[src/rtl/rf_write_arbiter_if.sv]
// rf_write_arbiter_if: requester handshake, clear command and registered RF write port
interface rf_write_arbiter_if #(
  parameter int NUM_REQ    = 2,
  parameter int DATA_WIDTH = 16,
  parameter int ADDR_WIDTH = 2
);
  logic [NUM_REQ-1:0]            req_valid;
  logic [NUM_REQ-1:0]            req_ready;
  logic [NUM_REQ*ADDR_WIDTH-1:0] req_address;
  logic [NUM_REQ*DATA_WIDTH-1:0] req_data;
  logic                          clear_request;
  logic                          write_enable;
  logic [ADDR_WIDTH-1:0]         write_address;
  logic [DATA_WIDTH-1:0]         write_data;
  logic                          clear_busy;
  logic                          clear_done;
  modport master (
    output req_valid, req_address, req_data, clear_request,
    input  req_ready, write_enable, write_address, write_data, clear_busy, clear_done
  );
  modport slave (
    input  req_valid, req_address, req_data, clear_request,
    output req_ready, write_enable, write_address, write_data, clear_busy, clear_done
  );
endinterface

[src/rtl/rf_write_arbiter.sv]
// rf_write_arbiter: round-robin share of the RF write port with a zero-fill clear sweep
module rf_write_arbiter #(
  parameter int NUM_REQ    = 2,
  parameter int DATA_WIDTH = 16,
  parameter int ADDR_WIDTH = 2
) (
  input logic              clk,
  input logic              rst,
  rf_write_arbiter_if.slave bus
);
  localparam int PW = $clog2(NUM_REQ);
  typedef enum logic {RUN, CLEAR} state_t;
  state_t                  state, state_n;
  logic [PW-1:0]           ptr, gidx, cand;
  logic [NUM_REQ-1:0]      grant;
  logic                    found, xfer;
  logic [ADDR_WIDTH-1:0]   count, gaddr;
  logic [DATA_WIDTH-1:0]   gdata;
  // first valid requester at or after the pointer, wrapping
  always_comb begin
    grant = '0;
    gidx  = ptr;
    cand  = '0;
    found = 1'b0;
    for (int k = 0; k < NUM_REQ; k++) begin
      cand = PW'((int'(ptr) + k) % NUM_REQ);
      if (!found && bus.req_valid[cand]) begin
        grant[cand] = 1'b1;
        gidx        = cand;
        found       = 1'b1;
      end
    end
  end
  always_comb begin
    gaddr = '0;
    gdata = '0;
    for (int i = 0; i < NUM_REQ; i++) begin
      if (PW'(i) == gidx) begin
        gaddr = bus.req_address[i*ADDR_WIDTH +: ADDR_WIDTH];
        gdata = bus.req_data[i*DATA_WIDTH +: DATA_WIDTH];
      end
    end
  end
  assign xfer           = (state == RUN) && found;
  assign bus.req_ready  = (state == RUN && !rst) ? grant : '0;
  assign bus.clear_busy = (state == CLEAR);
  always_comb begin
    state_n = state;
    if (state == RUN) state_n = bus.clear_request ? CLEAR : RUN;
    else state_n = (count == '1) ? RUN : CLEAR;
  end
  always_ff @(posedge clk) begin
    if (rst) begin
      state             <= RUN;
      ptr               <= '0;
      count             <= '0;
      bus.write_enable  <= 1'b0;
      bus.write_address <= '0;
      bus.write_data    <= '0;
      bus.clear_done    <= 1'b0;
    end else begin
      state          <= state_n;
      bus.clear_done <= (state == CLEAR) && (count == '1);
      if (state == CLEAR) begin
        bus.write_enable  <= 1'b1;
        bus.write_address <= count;
        bus.write_data    <= '0;
        count             <= count + 1'b1;
      end else if (xfer) begin
        bus.write_enable  <= 1'b1;
        bus.write_address <= gaddr;
        bus.write_data    <= gdata;
        ptr               <= (gidx == PW'(NUM_REQ - 1)) ? '0 : gidx + 1'b1;
      end else begin
        bus.write_enable <= 1'b0;
      end
    end
  end
endmodule

[src/flat_wrapper.sv]
// flat-port wrapper written by rule: the top's interface ports become plain ports
module rf_write_arbiter_flat 
#(
  parameter int NUM_REQ    = 2,
  parameter int DATA_WIDTH = 16,
  parameter int ADDR_WIDTH = 2
)
  (clk, rst, bus_req_valid, bus_req_address, bus_req_data, bus_clear_request, bus_req_ready, bus_write_enable, bus_write_address, bus_write_data, bus_clear_busy, bus_clear_done);
  rf_write_arbiter_if #(.NUM_REQ(NUM_REQ), .DATA_WIDTH(DATA_WIDTH), .ADDR_WIDTH(ADDR_WIDTH)) bus_i ();
  input logic clk;
  input logic rst;
  input wire logic [$bits(bus_i.req_valid)-1:0] bus_req_valid;
  input wire logic [$bits(bus_i.req_address)-1:0] bus_req_address;
  input wire logic [$bits(bus_i.req_data)-1:0] bus_req_data;
  input wire logic [$bits(bus_i.clear_request)-1:0] bus_clear_request;
  output wire logic [$bits(bus_i.req_ready)-1:0] bus_req_ready;
  output wire logic [$bits(bus_i.write_enable)-1:0] bus_write_enable;
  output wire logic [$bits(bus_i.write_address)-1:0] bus_write_address;
  output wire logic [$bits(bus_i.write_data)-1:0] bus_write_data;
  output wire logic [$bits(bus_i.clear_busy)-1:0] bus_clear_busy;
  output wire logic [$bits(bus_i.clear_done)-1:0] bus_clear_done;
  assign bus_i.req_valid = bus_req_valid;
  assign bus_i.req_address = bus_req_address;
  assign bus_i.req_data = bus_req_data;
  assign bus_i.clear_request = bus_clear_request;
  assign bus_req_ready = bus_i.req_ready;
  assign bus_write_enable = bus_i.write_enable;
  assign bus_write_address = bus_i.write_address;
  assign bus_write_data = bus_i.write_data;
  assign bus_clear_busy = bus_i.clear_busy;
  assign bus_clear_done = bus_i.clear_done;
  rf_write_arbiter #(.NUM_REQ(NUM_REQ), .DATA_WIDTH(DATA_WIDTH), .ADDR_WIDTH(ADDR_WIDTH)) u_core (.clk(clk), .rst(rst), .bus(bus_i));
endmodule
[config.mk]
export PLATFORM = asap7
export DESIGN_NAME = rf_write_arbiter_flat
export DESIGN_NICKNAME = d
export VERILOG_FILES = /design/src/rtl/rf_write_arbiter_if.sv /design/src/rtl/rf_write_arbiter.sv /design/src/flat_wrapper.sv
export SDC_FILE = /design/constraint.sdc
export NUM_CORES = 1
export LEC_CHECK = 0
export BUFFER_PORTS_ARGS = -buffer_cell BUFx2_ASAP7_75t_R
export CORE_MARGIN = 1.2
export CORE_UTILIZATION = 27
export CORNER = BC
export CTS_BUF_LIST = BUFx2_ASAP7_75t_R BUFx4_ASAP7_75t_R BUFx8_ASAP7_75t_R
export CTS_CLUSTER_DIAMETER = 50
export DETAILED_ROUTE_END_ITERATION = 12
export GPL_TIMING_DRIVEN = 0
export PLACE_DENSITY = 0.6
export SLEW_MARGIN = 30
export SYNTH_ARGS = -nofsm -noshare
export SYNTH_HDL_FRONTEND = slang
export SYNTH_SLANG_ARGS = --single-unit
[constraint.sdc]
# times in ps, capacitances in fF
create_clock -name clk -period 450 [get_ports clk]
set_input_delay 22.5 -clock clk [delete_from_list [all_inputs] [get_ports clk]]
set_output_delay 22.5 -clock clk [all_outputs]
set_load 1 [all_outputs]
Word level (Yosys, flattened, before mapping):

Cells that the tools add are included.

* add/subtract/negate cells: 3
* order comparisons: 4
* equal/unequal tests: 1
* muxes and demuxes: 24
* bitwise operators: 2
* reductions and logical operators: 11

Operators by type and width (count)
* $mux 16: 1
* $mux 1: 15
* $mux 2: 6
* $logic_and 1x1->1: 6
* $lt 1x2->1 const B: 2
* $add 1x1->1 const B: 2
* $add 2x1->2 const B: 1
* $demux 1 s1: 2
* $eq 2x2->1 const B: 1
* $ge 1x1->1 const B: 2
* $logic_not 1->1: 2
* $or 2x2->2: 1
* $reduce_and 2->1: 1
* $reduce_bool 2->1: 1
* $reduce_or 2->1: 1
* $not 1->1: 1

* register bits after elaboration: 24
* input bits: 41
* output and inout port bits: 23
* logic and storage cells: 52

Longest topological paths before layout:

Gate-level depths: netlist (run 1).

* depth after elaboration: 9
* depth in mapped cells: 6
* gate-level depth less buffers: 4

Worst setup path after synthesis (run 1):

Ideal clock, no wire load.

* path type: register to register
* from: register u_core.ptr
* to: register u_core.bus.write_address[1] (netlist name)
* library setup time: 15.3 ps
* arrival time: 141.3 ps
* data required time: 434.7 ps
* path slack: 293.4 ps
* stages on the path, launching flop included: 6
* cell sequence: DFFHQNx1 -> INVx1 -> MAJx2 -> BUFx4f -> OA33x2 -> NAND2x2

* longest elaborated chain between the ends: 9
* elaborated cells between the ends (all ways): 15

RTL lines
* from (decl): RTL line rf_write_arbiter.sv:14 `logic [PW-1:0] ptr, gidx, cand;`
* from (signal assigned): RTL line rf_write_arbiter.sv:73 `ptr <= (gidx == PW'(NUM_REQ - 1)) ? '0 : gidx + 1'b1;`
* $mux 1 (not written as such) (2 in series): RTL line rf_write_arbiter.sv:27 `if (!found && bus.req_valid[cand]) begin`
* $mux 1: RTL line rf_write_arbiter.sv:27
* $logic_not 1->1: RTL line rf_write_arbiter.sv:27
* $logic_and 1x1->1: RTL line rf_write_arbiter.sv:27
* $mux 1: RTL line rf_write_arbiter.sv:27
* $mux 2: RTL line rf_write_arbiter.sv:38 `if (PW'(i) == gidx) begin`
* $mux 2: RTL line rf_write_arbiter.sv:69 `end else if (xfer) begin`
* $mux 2: RTL line rf_write_arbiter.sv:64 `if (state == CLEAR) begin`

Several ways; a longest one is shown, not always the timed one. The select of a mux whose other input is x is not followed.
A chain may end at the register's enable or synchronous reset.

Final worst setup path (run 1):

* from: register u_core.state (netlist: u_core.bus.clear_busy)
* to: output port bus_req_ready[0]

* longest elaborated chain between the ends: 3

RTL lines
* from (decl): RTL line rf_write_arbiter.sv:13 `state_t state, state_n;`
* from (signal assigned): RTL line rf_write_arbiter.sv:62 `state <= state_n;`
* $not 1->1 (no line)
* $logic_and 1x1->1: RTL line rf_write_arbiter.sv:45 `assign bus.req_ready = (state == RUN && !rst) ? grant : '0;`
* $mux 2: RTL line rf_write_arbiter.sv:45
* to (decl): RTL line flat_wrapper.sv:16 `output wire logic [$bits(bus_i.req_ready)-1:0] bus_req_ready;`

Every way passes these cells.

==> results of run 1 <==
## critical path: cells and delay by family, from the launching register on
family / cells / cell delay, ps
simple gates: 1 / 26
buf+inv: 2 / 34
compound gates: 1 / 31
flops: 1 / 38
## flip-flops by register name, summed over array words and instances (netlist names)
register / flops
u_core.ptr: 1
u_core.bus.clear_done: 1
u_core.bus.clear_busy: 1
u_core.bus.write_address: 2
u_core.bus.write_enable: 1
u_core.bus.write_data: 16
u_core.count: 2
## power by group through the flow
stage / clock network, mW / registers (mW) / logic (mW)
floorplan: 0 / 0.0943 / 0.0472
global placement: 0 / 0.0946 / 0.0659
detailed placement: 0 / 0.0946 / 0.0661
CTS: 0.0341 / 0.0916 / 0.0665
global route: 0.0359 / 0.0920 / 0.0691
finish: 0.0333 / 0.0915 / 0.0656
## cells in the final DEF (no fill, tap or decap)
cell,count
INVx2,1
OA211x2,5
BUFx4f,1
BUFx6f,7
XOR2x2,1
AND3x1,4
BUFx3,2
MAJx2,2
OA33x2,1
NAND2x1,1
OR3x4,4
OR4x1,2
NOR2x1,1
NAND2x2,2
DFFHQNx1,24
OR5x1,1
BUFx2,68
OA21x2,5
OR3x2,7
OAI21x1,1
AND4x1,9
INVx1,27
AO21x1,16
AOI221x1,1
OR3x1,22
INVx5,1
AND2x2,3
OR2x6,1
AND4x2,7
## area by class of cell
type,count,area (um2),area share [%]
Buffer,13,1.531,5.827
Timing Repair Buffer,62,4.520,17.20
Inverter,29,1.341,5.105
Sequential cell,24,6.998,26.64
Tap cell,62,1.808,6.881
Multi-Input combinational cell,96,9.856,37.51
Clock buffer,3,0.2187,0.8324
## repair_timing
action | in CTS | in global routing
hold endpoints to repair | 1 | 0
hold buffers | 1 | 0
resized for setup | 0 | 0
setup buffers | 0 | 0
endpoints found under the setup margin | 0 | 0
## per-stage QoR
step                      instance area (um2)  power (mW)  setup slack [ps]  utilization [%]  instances
after floorplan                         19.73      0.1415             293.4                -        162
after detailed placement                25.98      0.1607             282.7            36.61        285
after global routing                    26.27      0.1970             253.7            37.02        289
after global placement                  25.98      0.1605             281.7            36.61        285
final                                   26.27      0.1904             261.2            37.02        289
after CTS                               26.27      0.1922             259.0            37.02        289
## layer usage
metal  GRT usage (%)  up-vias  wire length (um)
M4             2.249       35                42
M7                 0        -                 0
M2             11.19      837               208
M1                 -      691                 -
M5             2.330        0                37
M6                 0        0                 0
M3             8.948       94               210
## cells in the mapped netlist
cell type	n
BUFx6f	7
NAND2x1	1
AOI221x1	1
OR5x1	1
BUFx2	3
OR3x1	22
AND4x1	9
BUFx3	2
OA211x2	5
AO21x1	16
NAND2x2	2
DFFHQNx1	24
INVx2	1
OAI21x1	1
MAJx2	2
OR4x1	2
XOR2x2	1
NOR2x1	1
AND2x2	3
AND4x2	7
INVx5	1
INVx1	27
OR3x4	4
BUFx4f	1
OR2x6	1
OR3x2	7
OA21x2	5
AND3x1	4
OA33x2	1
## cell families (layout without fill, tap and decap cells)
logic type | count (synthesis) | after routing | synth area share [%]
buffers and inverters | 42 | 107 | 14.56
AOI/OAI and AO/OA | 29 | 29 | 15.00
xor gates and xnor gates | 1 | 1 | 0.8130
DFF | 24 | 24 | 35.48
and+or+nand+nor | 64 | 64 | 32.82
adders and majority gates | 2 | 2 | 1.330
## how the worst max path moves through the flow
stage,from,endpoint,slack (ps)
finish,u_core.bus.clear_busy$_SDFF_PP0_,bus_req_ready[0],261
global route,u_core.bus.clear_busy$_SDFF_PP0_,bus_req_ready[0],254
CTS,u_core.bus.clear_busy$_SDFF_PP0_,bus_req_ready[0],259
detailed placement,u_core.ptr$_SDFFE_PP0P_,u_core.bus.write_address[1]$_SDFFE_PP0P_,283
global placement,u_core.ptr$_SDFFE_PP0P_,u_core.bus.write_address[1]$_SDFFE_PP0P_,282
floorplan,u_core.ptr$_SDFFE_PP0P_,u_core.bus.write_address[1]$_SDFFE_PP0P_,293
==> results.md, run 1 <==
STA:
- Static timing analysis puts the maximum clock frequency at 5.296 GHz.
- The post-route worst hold slack is 4.356 ps.
- The total setup violations reported at the end of the flow is 0.
- The final critical path takes up 41.96% of the cycle.
- The final-report max-slew violation count is 0.
- The final number of hold-violating endpoints was 0.
- Headroom to the max-slew limit came out at 88.19%.
- The clock period minus final worst setup slack is 188.8 ps.
- Setup repair after global routing left no endpoint under its margin.
- The clock arrives with 2.851 ps of skew.
- At the pin with the least slew margin, the transition time is 37.79 ps.
- The accumulated negative setup slack is 0 ps.

Critical path:
- The slowest stage of the critical path is the DFFHQNx1 cell.
- The endpoint identified for the worst register-to-register timing path is u_core.bus.write_address[1]$_SDFFE_PP0P_.
- The setup slack of the most critical reg-to-reg path is 279 ps.
- The signal on the critical path passes through BUFx3, AND2x2, OA211x2, BUFx2.
- Along the worst path, the maximum fanout reaches 9.
- The worst setup path category is flop to primary output.
- In this run the critical register-to-register path is launched from u_core.ptr$_SDFFE_PP0P_.
- At the worst endpoint, the arrival time is 166 ps.
- The number of cells on the worst reg-to-reg path is 5.
- The required time at the endpoint of the critical path is 428 ps.
- The critical path endpoint category is a primary output.
- The nature of the critical path startpoint is a flop.
- The largest single stage delay on the critical path is 38 ps.

Power:
- The internal portion of the total power is 134.7 uW.
- Across the VDD grid, the largest voltage drop is 1316 uV.
- The portion of total power attributed to the clock network is 17.5%.
- For this design the static power due to leakage is 16.86 nW.
- Registers are responsible for 48.1% of the overall power.
- Net switching is 29.21% of the power.
- For this design the ratio of total power to cell area is 7246 nW/um2.
- The analysis attributes to net switching a power of 55.61 uW.
- The combinational cell fraction of total power is 34.4%.

Cells and area:
- The filler cell count in the final layout is 374.
- The area growth from synthesis to layout is 33.18%.
- The share of layout cells above drive strength 1 is 51.98%.
- The number of diodes added for antenna fixing is 0.
- The post-layout net count is 270.

Synth:
- The fraction of post-synthesis cell area in the top cell type by area is 35.48%.
- The mean instance size in the synthesized netlist is 0.1218 um2.
- By area the synthesized netlist is led by DFFHQNx1 35%, OR3x1 9.8%, AO21x1 7.1%.
- The sequential-to-total area share from yosys stat is 35.48%.
- After synthesis the netlist holds a flip-flop and latch count of 24.
- The mapped cell area is 19.73 um2.
- The post-synthesis cell type with the largest combined area is DFFHQNx1.
- The post-synthesis instance total is 162.
- For this run, the number of Yosys warnings is 1.
- The post-synthesis cell type count is 29.
- The total nets after synthesis is 203.

Run:
- The tool flagged a number of max-cap violations equal to 0.

Route:
- The via density per instance is 5.734.
- Wires add up to 497 um.
- The detailed-route DRC error count is 0.
- The post-route antenna net violation count is 0.
- For this block, the initial DRC count from the detailed router was 18.
- For this run, the detailed router's first-pass iteration total came to 2.
- Dividing the detail-routed wire length by the instance count gives 1.720 um.
- The routed layout has 1657 vias.

Die:
- The floorplan step defined a die boundary enclosing 119.8 um2.
- From left edge to right edge, the die measures 10.95 um.
- The count of boundary I/O pins is 64.
- The area of the core is 70.96 um2.
- For this configuration, the core starts out at a cell density of 27.80%.
- After floorplanning, the core was divided into 31 placement rows.
- The die boundary height is 10.95 um.

GRT:
- The pin count of the biggest net entering global routing is 13.
- Global routing used 5.030% of the available tracks across all layers.
- The number of global-route vias before repair came to 1702.
- The total overflow left after global routing is 0.
- The wire length of the first global-routing pass is 783 um.

Hold path:
- The worst hold path was traced through 2 stages.
- The end of the worst hold path is u_core.bus.clear_busy$_SDFF_PP0_.
- The worst hold path begins at bus_clear_request.
- In this run the worst hold path is classified as input port to flop.

Clocking:
- The clock root buffer is BUFx2.
- The later-pin clock latency in the skew report is 36 ps.
- CTS built an H-tree with a depth of 1.
- CTS saw 24 sinks.
- The largest buffer count on any clock path is 2.
- Buffers inserted during clock tree synthesis total 3.
- The TritonCTS clock tree is built.
- Clock-pin slew was measured on the worst setup and hold paths at 29 ps.

Place:
- The detailed placement HPWL is 390.2 um.
- The count of port buffers added during placement is 61.
- The final weighted congestion in routability-driven placement is 0.5103.

Outcome:
- The run finished with clean final reports.
(Power assumes the default switching activity.)
==> inputs of run 2 (changes only) <==
Settings changed: PLACE_DENSITY 0.6 to 0.62.
Clock period 450 ps to 170 ps, I/O delays scaled along.
==> run 2 against run 1 <==
Non-clock buffer count up 40. Via count up 10%. Total power rose to 2.8 times the previous value. Critical path depth up 1. Count of clock-buffer cells in the layout unchanged. Critical path type is now flop to flop. Sequential power rose to 2.6 times the previous value. Sequential share of layout area down 2.9 points. Core utilization up 4.5 points. Highest routed layer unchanged.
==> results.md, run 2 (same netlist as run 1, synthesis figures left out) <==
Outcome:
- The flow ran to the end, and the final reports show no timing, DRC or antenna violations.

Route:
- The starting DRC count in detailed routing is 40.
- The number of vias in the routed layout is 1825.
- The via density per instance is 5.530.
- The final routed wire length divided by cell count is 1.585 um.
- The total iterations of the first detailed-routing run is 4.
- The sum of routed wire length over all layers is 523 um.
- The detailed-route DRC error count is 0.
- In this run the remaining antenna-violating nets after routing total 0.

Cells and area:
- Leaving out fill and tap cells, the most frequent cells in the layout are 104 x BUFx2, 26 x INVx1, 24 x DFFHQNx1.
- The area growth from synthesis to layout is 49.30%.
- The number of standard cells in the layout, taps in and fillers out is 330.
- The post-layout net count is 310.
- The post-layout utilization of the core is 41.50%.
- After filler insertion, the fill cell instance count of the layout stands at 408.
- Leaving out fill and tap cells, the most frequent cell in the layout is BUFx2.
- In the final layout, the registers with the most flip-flops are u_core.bus.write_data x16, u_core.bus.write_address x2, u_core.count x2.
- The flip-flop count of the largest register after layout is 16.
- Counting flops per register, the top entry is u_core.bus.write_data.
- After routing the design area is 29.45 um2.
- The repair_antennas step left the layout with diodes totalling 0.
- The share of layout cells above drive strength 1 is 59.70%.

Critical path:
- The critical path goes through BUFx3, MAJx2, BUFx6f, OR4x1, NAND2x2.
- In this run the worst path has a maximum fanout of 10.
- The arrival time at the worst endpoint is 199 ps.
- On the critical path the largest part of the delay comes from flip-flops.
- The nature of the critical path startpoint is a flop.
- The number of gates on the worst path with buffers counted is 5.
- The critical path ends at u_core.bus.write_address[1]$_SDFFE_PP0P_.
- In this run the register-to-register setup slack is 4 ps.
- In this run the critical register-to-register path is launched from u_core.ptr$_SDFFE_PP0P_.
- The required time at the endpoint of the critical path is 202 ps.
- On the worst path, the slowest cell contributes a delay of 50 ps.
- The slowest stage of the critical path belongs to the cell DFFHQNx1.
- The end of the worst register-to-register path is u_core.bus.write_address[1]$_SDFFE_PP0P_.
- The worst setup path category is flop to flop.
- The length in cells of the worst reg-to-reg path is 5.
- The critical path endpoint category is a flop.
- The critical path contains buffers and inverters numbering 2 combined.
- In this run the worst setup path begins at u_core.ptr$_SDFFE_PP0P_.

GRT:
- The remaining global-route overflow is 0.
- The wire length of the first global-routing pass is 812 um.
- The global routing usage summed across all routing layers is 5.199%.
- The number of global-route vias before repair is 1846.
- Entering global routing, the biggest net connects 15 pins.

Power:
- Power spread over the standard cell area amounts to 18360 nW/um2.
- The leakage power is 18.99 nW.
- The worst-case IR drop observed on VDD is 3737 uV.
- The completed layout was analyzed and its total power is 540.9 uW.

Place:
- The detailed placement HPWL is 391.8 um.
- The final weighted congestion in routability-driven placement is 0.5189.
- During placement, the flow inserted port buffers numbering 61.
- At the placement stage, the worst setup path has a slack of 2.005 ps.
- After detailed placement, the total cell area comes to 25.98 um2.
- The total instance count after detailed placement is 285.

STA:
- The clock skew is 3.586 ps.
- The post-route worst hold slack is 1.195 ps.
- Setup repair after global routing left no endpoint under its margin.
- The final-report max-slew violation count was 0.
- The setup slack of the critical path after layout is 3.500 ps.
- Headroom to the max-slew limit came out at 87.34%.
- For the pin with the worst max-slew slack, the measured transition is 40.52 ps.
- In the finished design, the share of the clock period the worst path needs comes to 97.94%.
- The final number of hold-violating endpoints is 0.
- Subtracting the final worst setup slack from the clock period gives 166.5 ps.
- The accumulated negative setup slack is 0 ps.
- The total setup violations reported at the end of the flow is 0.
- The fmax is 6.006 GHz.

Die:
- The die boundary width is 10.95 um.
- After floorplanning, the core was sized to cover 70.96 um2.
- The die area is 119.8 um2.
- During I/O placement, the number of pins put on the boundary was 64.
- The number of cell rows is 31.
- The effective utilization at floorplan is 27.80%.
- Measured along the y axis, the die boundary spans 10.95 um.

Clocking:
- The post-CTS clock slew at the launch and capture registers of the worst setup and hold paths is 33 ps.
- The sink count of the clock tree is 24.
- The clock root buffer is BUFx2.
- In this run the number of H-tree levels came out at 1.
- The later-pin clock latency in the skew report is 38 ps.
- The TritonCTS clock tree is built.
- The CTS buffer count is 3.
- The largest buffer count on any clock path is 2.

Hold path:
- The tightest min-delay check is of the input port to flop type.

Run:
- The number of max-cap violations is 0.
run 2: changes by cell type in the layout (fill, tap and decap cells not counted):
| cell | delta |
|---|---|
| BUFx2 | +36 |
| BUFx3 | +3 |
| AND2x2 | -1 |
| AND2x4 | +1 |
| BUFx6f | +1 |
| INVx1 | -1 |
| INVx2 | +1 |
| INVx3 | +1 |
run 2: layout make-up:
cell class | count | area, um2 | area share [%]
multi-input combinational | 96 | 9.914 | 33.66
timing repair buffer | 102 | 7.494 | 25.45
sequential | 24 | 6.998 | 23.76
tap | 62 | 1.808 | 6.139
buffer | 13 | 1.589 | 5.396
inverter | 29 | 1.356 | 4.604
clock buffer | 3 | 0.2187 | 0.7426
clock inverter | 1 | 0.07290 | 0.2475
run 2: where the power goes:
part / leakage (nW) / switching (mW) / internal [mW]
Combinational: 14.9 / 0.0824 / 0.116
Clock: 0.179 / 0.0718 / 0.0278
Sequential: 3.88 / 0.00797 / 0.235
run 2: worst min path at each step:
stage,start,endpoint,slack (ps),depth (start not counted)
after floorplan,rst,u_core.bus.write_address[0]$_SDFFE_PP0P_,5,1
final,bus_req_address[3],u_core.bus.write_address[1]$_SDFFE_PP0P_,1,5
after global routing,bus_req_address[3],u_core.bus.write_address[1]$_SDFFE_PP0P_,0.8,5
after global placement,rst,u_core.bus.write_address[0]$_SDFFE_PP0P_,23,2
after detailed placement,rst,u_core.bus.write_address[0]$_SDFFE_PP0P_,24,2
after CTS,bus_req_data[22],u_core.bus.write_data[6]$_SDFFE_PP0P_,0.009,3
run 2: repair_timing:
action                                 CTS  global route
hold buffers                            31             6
cloned                                   0             0
gates resized for setup                  2             1
endpoints found under the hold margin   21             6
pin swaps                                0             1
setup endpoints to repair                2            11
setup buffers                            1             3
run 2: worst reg2reg max path, stage delays in order, from the launching register on:
cell and delay [ps]:
DFFHQNx1 50, BUFx3 19, MAJx2 27, BUFx6f 22, OR4x1 34, NAND2x2 9
run 2: layer usage:
metal / global-route usage, % / vias to the layer above / routed length (um)
M1: - / 772 / -
M2: 10.28 / 903 / 202
M3: 10.19 / 110 / 237
M4: 2.116 / 40 / 39
M5: 2.843 / 0 / 44
M6: 0 / 0 / 0
M7: 0 / - / 0
